===== src/rtl/dmem_arb_pkg.sv =====
// Shared types and constants for the data-memory arbiter.
package dmem_arb_pkg;

    typedef enum logic [1:0] {
        PRIO0  = 2'd0,
        FORCE1 = 2'd1,
        LOCK1  = 2'd2
    } arb_state_t;

    typedef struct packed {
        logic [31:0] addr;
        logic [31:0] wdata;
        logic [3:0]  bmask;
        logic        we;
        logic        u;
    } mem_req_t;

    localparam logic [3:0]  BMASK_B      = 4'b0001;
    localparam logic [3:0]  BMASK_H      = 4'b0011;
    localparam logic [3:0]  BMASK_W      = 4'b1111;
    localparam logic [31:0] MEM_TOP_ADDR = 32'h7FF;

endpackage


===== src/rtl/dmem_arb_resp.sv =====
// One-cycle response register: acknowledges every grant, returns load data or 0 for stores.
module dmem_arb_resp (
    input  logic        i_clk,
    input  logic        i_reset,
    input  logic        i_gnt,
    input  logic        i_we,
    input  logic [31:0] i_mem_rdata,
    output logic        o_rvalid,
    output logic [31:0] o_rdata
);

    // NOTE: sequential state uses non-blocking assignments so every flop samples pre-edge values.
    always_ff @(posedge i_clk or negedge i_reset) begin
        if (!i_reset) begin
            o_rvalid <= 1'b0;
            o_rdata  <= '0;
        end else begin
            o_rvalid <= i_gnt;
            o_rdata  <= (i_gnt && !i_we) ? i_mem_rdata : '0;
        end
    end

endmodule


===== src/rtl/dmem_arbiter.sv =====
// Two-port arbiter for the single-port data memory: port 0 (core) by default,
// with a starvation guard and a bus-lock mode for port 1 (loader).
module dmem_arbiter
    import dmem_arb_pkg::*;
#(
    parameter int MAX_WAIT = 4,
    parameter int CNT_W    = 4
) (
    input  logic        i_clk,
    input  logic        i_reset,
    input  logic        i_m0_req,
    input  logic [31:0] i_m0_addr,
    input  logic [31:0] i_m0_wdata,
    input  logic [3:0]  i_m0_bmask,
    input  logic        i_m0_we,
    input  logic        i_m0_u,
    input  logic        i_m1_req,
    input  logic [31:0] i_m1_addr,
    input  logic [31:0] i_m1_wdata,
    input  logic [3:0]  i_m1_bmask,
    input  logic        i_m1_we,
    input  logic        i_m1_u,
    input  logic        i_m1_lock,
    output logic        o_m0_gnt,
    output logic        o_m0_rvalid,
    output logic [31:0] o_m0_rdata,
    output logic        o_m1_gnt,
    output logic        o_m1_rvalid,
    output logic [31:0] o_m1_rdata,
    output logic [31:0] o_mem_addr,
    output logic [31:0] o_mem_wdata,
    output logic [3:0]  o_mem_bmask,
    output logic        o_mem_wren,
    output logic        o_mem_u,
    input  logic [31:0] i_mem_rdata
);

    localparam logic [CNT_W-1:0] WAIT_LAST = CNT_W'(MAX_WAIT - 1);
    localparam logic [CNT_W-1:0] WAIT_MAX  = CNT_W'(MAX_WAIT);

    arb_state_t       state;
    logic [CNT_W-1:0] wait_cnt;
    mem_req_t         req0;
    mem_req_t         req1;
    mem_req_t         mem_req;
    logic             gnt0;
    logic             gnt1;
    logic             m1_denied;

    assign req0 = {i_m0_addr, i_m0_wdata, i_m0_bmask, i_m0_we, i_m0_u};
    assign req1 = {i_m1_addr, i_m1_wdata, i_m1_bmask, i_m1_we, i_m1_u};

    // Grants and memory lines are gated by i_reset so they sit at reset values while it is held.
    // NOTE: every combinational output gets a default first, so no latch can be inferred.
    always_comb begin
        gnt0 = 1'b0;
        gnt1 = 1'b0;
        if (i_reset) begin
            case (state)
                PRIO0: begin
                    gnt0 = i_m0_req;
                    gnt1 = i_m1_req && !i_m0_req;
                end
                FORCE1: begin
                    gnt1 = i_m1_req;
                    gnt0 = i_m0_req && !i_m1_req;
                end
                LOCK1:   gnt1 = i_m1_req;
                default: ;
            endcase
        end
    end

    always_comb begin
        mem_req = '0;
        if (i_reset) begin
            mem_req = gnt1 ? req1 : req0;
            if (!gnt0 && !gnt1) begin
                mem_req.we    = 1'b0;
                mem_req.bmask = '0;
            end
        end
    end

    assign m1_denied = i_m1_req && !gnt1;

    always_ff @(posedge i_clk or negedge i_reset) begin
        if (!i_reset) begin
            state    <= PRIO0;
            wait_cnt <= '0;
        end else begin
            if (gnt1 || !i_m1_req)
                wait_cnt <= '0;
            else if (wait_cnt != WAIT_MAX)
                wait_cnt <= wait_cnt + 1'b1;

            if (gnt1 && i_m1_lock) begin
                state <= LOCK1;
            end else begin
                case (state)
                    PRIO0:   if (m1_denied && wait_cnt == WAIT_LAST) state <= FORCE1;
                    FORCE1:  if (gnt1) state <= PRIO0;
                    LOCK1:   if (!i_m1_lock && (gnt1 || !i_m1_req)) state <= PRIO0;
                    default: state <= PRIO0;
                endcase
            end
        end
    end

    assign o_m0_gnt    = gnt0;
    assign o_m1_gnt    = gnt1;
    assign o_mem_addr  = mem_req.addr;
    assign o_mem_wdata = mem_req.wdata;
    assign o_mem_bmask = mem_req.bmask;
    assign o_mem_wren  = mem_req.we;
    assign o_mem_u     = mem_req.u;

    dmem_arb_resp u_resp0 (
        .i_clk       (i_clk),
        .i_reset     (i_reset),
        .i_gnt       (gnt0),
        .i_we        (i_m0_we),
        .i_mem_rdata (i_mem_rdata),
        .o_rvalid    (o_m0_rvalid),
        .o_rdata     (o_m0_rdata)
    );

    dmem_arb_resp u_resp1 (
        .i_clk       (i_clk),
        .i_reset     (i_reset),
        .i_gnt       (gnt1),
        .i_we        (i_m1_we),
        .i_mem_rdata (i_mem_rdata),
        .o_rvalid    (o_m1_rvalid),
        .o_rdata     (o_m1_rdata)
    );

endmodule

===== config.mk =====
export PLATFORM = ihp-sg13g2
export DESIGN_NAME = dmem_arbiter
export DESIGN_NICKNAME = d
export VERILOG_FILES = /design/src/rtl/dmem_arb_pkg.sv /design/src/rtl/dmem_arb_resp.sv /design/src/rtl/dmem_arbiter.sv
export SDC_FILE = /design/constraint.sdc
export NUM_CORES = 1
export LEC_CHECK = 0
export ABC_AREA = 0
export BUFFER_PORTS_ARGS = -buffer_cell sg13g2_buf_4
export CAP_MARGIN = 10
export CORE_AREA = 25 25 159 162
export CTS_CLUSTER_SIZE = 6
export DETAILED_ROUTE_END_ITERATION = 16
export DIE_AREA = 0 0 184 187
export PLACE_DENSITY = 0.81
export SLEW_MARGIN = 20
export SYNTH_ARGS = -nofsm -noshare
export SYNTH_HDL_FRONTEND = slang
export SYNTH_SLANG_ARGS = --single-unit

===== constraint.sdc =====
create_clock -name i_clk -period 1 [get_ports i_clk]
set_input_delay 0.15 -clock i_clk [delete_from_list [all_inputs] [get_ports i_clk]]
set_output_delay 0.15 -clock i_clk [all_outputs]
set_load 0.005 [all_outputs]

==> results of run 1 <==
[stage by stage]
stage	utilization, %	hold WS (ns)	setup TNS [ns]
final	84.4	0.0185	-40.41
after global routing	84.4	0.0130	-50.25
after CTS	78.8	0.0164	-38.12
after detailed placement	68.6	0.302	-27.55
after global placement	68.6	0.290	-18.16
after floorplan	-	0.237	-2.10
[where the power goes]
group          switching [mW]  internal, mW  total [mW]
sequential             0.0442          4.06        4.10
clock                   0.848          1.31        2.16
combinational            1.07          1.72        2.79
[cell families after synthesis]
logic type	count (synthesis)	synth area share, %
AND/OR/NAND/NOR	161	19.9
AO/OA/AOI/OAI	149	20.3
flip-flops	72	52.7
buffers and inverters	44	5.99
XOR/XNOR	3	0.650
multiplexers	2	0.542
[layout by cell type, fill, tap and decap left out, drive strengths merged]
cell type    count
o21ai           76
and3             1
nor3             2
mux2             2
a221oi           1
a21oi           72
and4             1
nand2b           3
nand4            1
buf            448
or2              1
inv             14
dfrbpq          72
nand3            2
nor2             5
nand2           77
dlygate4sd3     32
nor2b            4
xor2             2
xnor2            1
and2            64
[state kept, by name (all words and copies together) (netlist names)]
signal            flops
state                 2
u_resp0.o_rdata      32
u_resp0.o_rvalid      1
u_resp1.o_rdata      32
u_resp1.o_rvalid      1
wait_cnt              4
[routing by layer]
| metal | wire length [um] | vias up |
|---|---|---|
| Metal5 | 230 | - |
| Metal3 | 15500 | 201 |
| Metal2 | 17000 | 2457 |
| Metal1 | - | 2391 |
| Metal4 | 1390 | 13 |
[path summary, 6_finish.rpt]
check | start | slack [ns] | end | cells after the start
setup reg to reg | state[1] | -0.20 | state[0] | 9
hold / removal | i_m1_lock | 0.02 | state[0] | 3
setup / recovery | state[0] | -0.55 | o_mem_wdata[2] | 9
max in group asynchronous | i_reset | 0.36 | u_resp0.o_rdata[25] | 4
min in group asynchronous | i_reset | 0.14 | u_resp0.o_rdata[16] | 2
hold reg to reg | wait_cnt[0] | 0.32 | wait_cnt[0] | 1
[final cells by class]
| type | instances | area share (%) |
|---|---|---|
| Clock inverter | 8 | 0.292 |
| Timing Repair Buffer | 456 | 50.4 |
| Multi-Input combinational cell | 315 | 22.4 |
| Sequential cell | 72 | 23.7 |
| Clock buffer | 24 | 2.97 |
| Inverter | 6 | 0.256 |
[what timing repair did]
item / 4_1_cts / 5_1_grt
hold buffers: 32 / 0
resized for setup: 107 / 122
pin swaps: 68 / 81
endpoints found under the setup margin: 135 / 139
hold endpoints to repair: 64 / 0
setup buffers: 10 / 2
[critical path: stages, from the launching register on]
cell and delay, ns:
dfrbpq_2 0.19, inv_4 0.03, mux2_2 0.19, nor2_2 0.09, buf_8 0.13, buf_16 0.09, buf_16 0.07, nand2_2 0.06
a21oi_2 0.11, buf_8 0.10
==> impl_metrics.tcl, run 1 <==
set metrics [dict create \
    status "complete, but fails checks" \
    violations "max-fanout violations, negative setup slack" \
    grt_pass1_vias 5075 \
    finalSetupViolCount 135 \
    fill_cells 511 \
    gp_congestion 0.642 \
    die_w_um 184 \
    leakagePower_nw 404 \
    endpoint_kind "output pin" \
    vias_per_cell 5.75 \
    synth_area_leaders "dfrbpq_1 (53%), o21ai_1 (10%), a21oi_1 (9.8%), and2_1 (8.7%), nand2_1 (8.3%)" \
    synth_most_common_cell "nand2_1" \
    syn_to_final_growth_pct 122 \
    drc 0 \
    crit_type "flop to output pin" \
    ant_nets 0 \
    antenna_found_initial 0 \
    fmax_mhz 645 \
    diodes 0 \
    multiInputGateArea_um2 3340 \
    fin_cells 881 \
    ios 315 \
    grt_overflow 0 \
    drv_cap 0 \
    drt_iter0_markers 395 \
    yosysWarnings 1 \
    grtUsagemetal4_pct 0.266 \
    cts.sinks 72 \
    fin_nets 1045 \
    io_buffer_count 314 \
    die_y_um 187 \
    core_um2 17700 \
    ys_types 25 \
    worstMarginPinSlew_ns 0.238 \
    drive_gt1_share_pct 60.2 \
    setup_slack_ns -0.551 \
    fanout_violations 1 \
    die-area_um2 34400 \
    routed_wl_mm 34.1 \
    synth_seq_cells 72 \
    grt_max_degree 17 \
    grt_usage_pct 11.6 \
    grt-busiest-layer "Metal2" \
    pre_cts_ws_ns -0.430 \
    grtUsagemetal3_pct 19.4 \
    synth_top_cell_area_share_pct 52.7 \
    required_ns 0.85 \
    syn_area_um2 6700 \
    rsz0062_at_grt "yes" \
    h-tree-depth 4 \
    dp_hpwl_mm 23.5 \
    placed_area_um2 12100 \
    num_rows 35 \
    hold_path.class "input port to flop" \
    ctsRootBufferMaster "buf_4" \
    synth_cells 431 \
    fin_crit_sh_pct 155 \
    hold_violations 0 \
    power.density_nw_per_um2 607 \
    layout_min_cycle_time_ns 1.55 \
    start_util_pct 37.9 \
    synth_top_area_cell "dfrbpq_1" \
    synth_commonest_cells "nand2_1 (77), o21ai_1 (76), a21oi_1 (72), dfrbpq_1 (72), and2_1 (64)" \
    metal2_usage_pct 28.0 \
    slew_viol_final 0 \
    place_inst 806 \
    cp-start-kind "flop" \
    grt_pass1_wl_mm 43.0 \
    finClkSkew_ns 0.00865 \
    yosysSeqAreaShare_pct 52.7 \
    taps 0 \
    insertion_delay_ns 0.33 \
    numCtsBuffers 17 \
    clockBufferDepth 2 \
    regArea_um2 3530 \
    wire_per_inst_um 38.7 \
    synth_ff_type "dfrbpq_1" \
    synth.avg_cell_area_um2 15.5 \
    clk_pin_slew_ns 0.03 \
    finalInstanceArea_um2 14900 \
    cp_max_fo 6 \
    slew_headroom_pct 90.5 \
    cp_data_arrival_time_ns 1.40 \
    vias 5062 \
    power_mw 9.04 \
    ir_drop_mv 11.8 \
    synth_nets 608 \
    cts_tree "done" \
    first_pass_iters 4 \
]
(Power assumes the default switching activity.)
==> run 2: changes to the inputs <==
--- a/config.mk
+++ b/config.mk
@@ -13,6 +13,7 @@
 export DETAILED_ROUTE_END_ITERATION = 16
 export DIE_AREA = 0 0 184 187
 export PLACE_DENSITY = 0.81
+export REMOVE_ABC_BUFFERS = 1
 export SLEW_MARGIN = 20
 export SYNTH_ARGS = -nofsm -noshare
 export SYNTH_HDL_FRONTEND = slang
==> impl_metrics.tcl, run 2 (synthesized netlist as in run 1, its figures left out) <==
set metrics [dict create \
    grt_max_degree 17 \
    gp_congestion 0.708 \
    first_pass_iters 5 \
    grt_pass1_wl_mm 46.2 \
    syn_to_final_growth_pct 117 \
    drive_gt1_share_pct 60.3 \
    fmax_mhz 603 \
    die-area_um2 34400 \
    final_common_cell "buf_4" \
    grt_usage_pct 12.8 \
    placed_area_um2 11900 \
    rsz0062_at_grt "yes" \
    start_util_pct 37.9 \
    grt_pass1_vias 5253 \
    status "complete, but fails checks" \
    ios 315 \
    pre_cts_ws_ns -0.263 \
    path_cells "inv_2, mux2_2, nor2_2, buf_8, buf_2, nand2_1, a21oi_1, buf_4" \
    slew_headroom_pct 89.0 \
    cts.sinks 72 \
    final_core_util_pct 82.4 \
    vias 5375 \
    cp_slowest_cell "mux2_2" \
    clk_pin_slew_ns 0.03 \
    dr_wl_metal4_mm 2.91 \
    drc 0 \
    cp_max_fo 7 \
    top_regs "u_resp0.o_rdata (32), u_resp1.o_rdata (32), wait_cnt (4)" \
    finalSetupViolCount 115 \
    routed_wl_mm 37.5 \
    crit_family "buffers and inverters" \
    violations "max-fanout violations, negative setup slack" \
    metal3_length_mm 19.1 \
    leakagePower_nw 419 \
    worstMarginPinSlew_ns 0.276 \
    crit_buf_inv 4 \
    setup_slack_ns -0.660 \
    top_layer "Metal5" \
    layout_min_cycle_time_ns 1.66 \
    num_rows 35 \
    taps 0 \
    dp_hpwl_mm 25.7 \
    vias_per_cell 6.19 \
    ctsRootBufferMaster "buf_4" \
    endpoint_kind "output pin" \
    fin_nets 1040 \
    core_um2 17700 \
    hold_violations 0 \
    wire_per_inst_um 43.1 \
    slew_viol_final 0 \
    finalInstanceArea_um2 14500 \
    grt_overflow 0 \
    diodes 0 \
    ir_drop_mv 13.3 \
    drv_cap 0 \
    io_buffer_count 314 \
    numCtsBuffers 17 \
    power.density_nw_per_um2 600 \
    fanout_violations 1 \
    slowest_delay_ns 0.20 \
    cp-start-kind "flop" \
    die_w_um 184 \
    insertion_delay_ns 0.33 \
    die_y_um 187 \
    hold_path.class "input port to flop" \
    ant_nets 0 \
    h-tree-depth 4 \
    required_ns 0.85 \
    antenna_found_initial 0 \
    fin_crit_sh_pct 166 \
    tns_ns -40.27 \
    final_cell_mix "buf_4 (271), buf_8 (95), o21ai_1 (76)" \
    crit_type "flop to output pin" \
    power_mw 8.73 \
    drt_iter0_markers 662 \
    cp_data_arrival_time_ns 1.51 \
    clockBufferDepth 2 \
    cts_tree "done" \
    finClkSkew_ns 0.00319 \
    wirelength_metal2_mm 14.8 \
]
==> run 2: changes by cell type in the layout (fill, tap and decap cells not counted), sizes merged <==
| cell | previous run | this run |
|---|---|---|
| buf | 448 | 435 |
| dlygate4sd3 | 32 | 33 |
==> run 2: layout make-up <==
class,count,area [um2]
Sequential cell,72,3530
Inverter,6,34.5
Clock inverter,8,43.5
Multi-Input combinational cell,315,3350
Clock buffer,17,392
Fill cell,524,3110
Timing Repair Buffer,451,7190
==> run 2: path summary, 6_finish.rpt <==
kind / start / endpoint / slack, ns / cells past startpoint
worst min-delay path: i_m1_req / state[1] / 0.11 / 4
max in group asynchronous: i_reset / u_resp0.o_rdata[0] / 0.21 / 5
worst max register to register: state[0] / u_resp1.o_rdata[13] / -0.10 / 7
min in group asynchronous: i_reset / u_resp0.o_rdata[16] / 0.27 / 3
worst min register to register: wait_cnt[0] / wait_cnt[0] / 0.31 / 1
worst max-delay path: state[0] / o_mem_wdata[8] / -0.66 / 8
==> run 2: stage by stage <==
step | hold WS (ns) | cells
6_report | 0.114 | 869
5_1_grt | 0.107 | 869
4_1_cts | 0.0949 | 868
3_5_place_dp | 0.301 | 807
3_3_place_gp | 0.292 | 807
2_1_floorplan | 0.237 | 393
==> run 2: timing repair <==
item,in CTS,in global routing
endpoints found under the setup margin,136,136
cloned,0,0
setup buffers,3,2
gates resized for setup,162,81
pin swaps,61,40
hold buffers,33,0
hold endpoints to repair,66,0
==> run 2: per-layer routing <==
layer	up-vias	GRT usage [%]
Metal1	2370	-
Metal2	2519	26.4
Metal3	417	24.4
Metal4	69	0.665
Metal5	-	0
==> run 2: power by group <==
part,internal (mW),switching [mW]
combinational,1.54,1.10
clock,1.23,0.756
sequential,4.06,0.0415
total,6.83,1.90
==> run 2: tightest hold or removal path, stage by stage <==
cell and delay, ns:
buf_4 0.06, buf_2 0.11, nand3_1 0.05, o21ai_1 0.04
==> run 3: changes to the inputs <==
--- a/config.mk
+++ b/config.mk
@@ -13,6 +13,7 @@
 export DETAILED_ROUTE_END_ITERATION = 16
 export DIE_AREA = 0 0 184 187
 export PLACE_DENSITY = 0.81
+export RECOVER_POWER = 25
 export REMOVE_ABC_BUFFERS = 1
 export SLEW_MARGIN = 20
 export SYNTH_ARGS = -nofsm -noshare
==> impl_metrics.tcl, run 3 (synthesized netlist as in run 1, its figures left out) <==
set metrics [dict create \
    violations "max-fanout violations, negative setup slack" \
    ctsRootBufferMaster "buf_4" \
    die-area_um2 34400 \
    grt_pass1_wl_mm 46.2 \
    gp_congestion 0.708 \
    core_um2 17700 \
    grt_pass1_vias 5253 \
    cts_tree "done" \
    insertion_delay_ns 0.33 \
    grt-busiest-layer "Metal2" \
    crit_path_start "state[0]" \
    layout_min_cycle_time_ns 1.66 \
    syn_to_final_growth_pct 117 \
    hold_depth 4 \
    r2r_cells 7 \
    grtUsagemetal3_pct 24.4 \
    grt_overflow 0 \
    tns_ns -40.21 \
    finClkSkew_ns 0.00318 \
    power.density_nw_per_um2 600 \
    fin_nets 1040 \
    hold_path.class "input port to flop" \
    slew_headroom_pct 89.0 \
    endpoint_kind "output pin" \
    start_util_pct 37.9 \
    required_ns 0.85 \
    crit_type "flop to output pin" \
    grtUsagemetal4_pct 0.665 \
    routed_wl_mm 37.5 \
    clockBufferDepth 2 \
    top_regs "u_resp0.o_rdata (32), u_resp1.o_rdata (32), wait_cnt (4)" \
    antenna_found_initial 0 \
    metal2_usage_pct 26.4 \
    num_rows 35 \
    taps 0 \
    drt_iter0_markers 662 \
    rrSetupSlack_ns -0.10 \
    finalInstanceArea_um2 14500 \
    grt_usage_pct 12.8 \
    ant_nets 0 \
    hold_violations 0 \
    final_cell_mix "buf_4 (271), buf_8 (95), o21ai_1 (76)" \
    wire_per_inst_um 43.1 \
    fmax_mhz 602 \
    io_buffer_count 314 \
    final_common_cell "buf_4" \
    cp_data_arrival_time_ns 1.51 \
    min_to "state[1]" \
    leakagePower_nw 419 \
    diodes 0 \
    rsz0062_at_grt "yes" \
    setup_slack_ns -0.660 \
    h-tree-depth 4 \
    die_y_um 187 \
    dp_hpwl_mm 25.7 \
    r2r-start "state[0]" \
    ios 315 \
    first_pass_iters 5 \
    status "complete, but fails checks" \
    ir_drop_mv 13.3 \
    slew_viol_final 0 \
    drc 0 \
    numCtsBuffers 17 \
    die_w_um 184 \
    drive_gt1_share_pct 60.2 \
    clk_pin_slew_ns 0.03 \
    cp_max_fo 7 \
    final_core_util_pct 82.4 \
    fin_crit_sh_pct 166 \
    grt_max_degree 17 \
    finalSetupViolCount 116 \
    worstMarginPinSlew_ns 0.275 \
    vias_per_cell 6.18 \
    cp-start-kind "flop" \
    placed_area_um2 11900 \
    drv_cap 0 \
    vias 5369 \
    cts.sinks 72 \
    hold_path.startpoint "i_m1_req" \
    pre_cts_ws_ns -0.263 \
    fanout_violations 1 \
    regToRegEndpoint "u_resp1.o_rdata[13]" \
]
-- run 3: cell count changes in the layout (fill, tap and decap cells not counted) --
cell	previous run	this run
buf_2	15	14
buf_1	45	46
-- run 3: worst max path at each step --
| stage | endpoint | slack, ns |
|---|---|---|
| after floorplan | o_mem_addr[0] | -2.52 |
| after global placement | o_mem_addr[24] | -0.24 |
| after detailed placement | o_mem_wdata[10] | -0.26 |
| after CTS | o_mem_addr[27] | -0.50 |
| after global routing | o_mem_wdata[8] | -0.72 |
| final | o_mem_wdata[8] | -0.66 |
-- run 3: through the flow --
step	power, mW	cells	hold WS [ns]
CTS	8.26	868	0.0949
global placement	5.81	807	0.292
global route	8.96	869	0.107
detailed placement	5.85	807	0.301
finish	8.72	869	0.114
floorplan	4.61	393	0.237
-- run 3: worst max-delay path, stage by stage, from the launching register on --
cell and delay [ns]:
dfrbpq_2 0.19, inv_2 0.03, mux2_2 0.20, nor2_2 0.15, buf_8 0.14, buf_2 0.10, nand2_1 0.09, a21oi_1 0.14
buf_4 0.14
-- run 3: where the power goes --
part / switching, mW / internal (mW)
registers: 0.0415 / 4.06
clock network: 0.756 / 1.23
logic: 1.10 / 1.54
-- run 3: what timing repair did --
action	in CTS	in global routing
setup buffers	3	2
gates resized for setup	162	81
hold buffers	33	0
setup endpoints to repair	136	136
pin swaps	61	40
endpoints found under the hold margin	66	0
-- run 3: cell type report --
type                       count  area (um2)
sequential                    72        3530
multi-input combinational    315        3350
clock buffer                  17         392
clock inverter                 8        43.5
timing repair buffer         451        7190
fill                         525        3110
inverter                       6        34.5
-- run 3: layer usage --
layer	part of all wire (%)	wire length [um]
Metal2	39	14800
Metal3	51	19000
Metal4	7.9	2960
Metal5	2.0	743
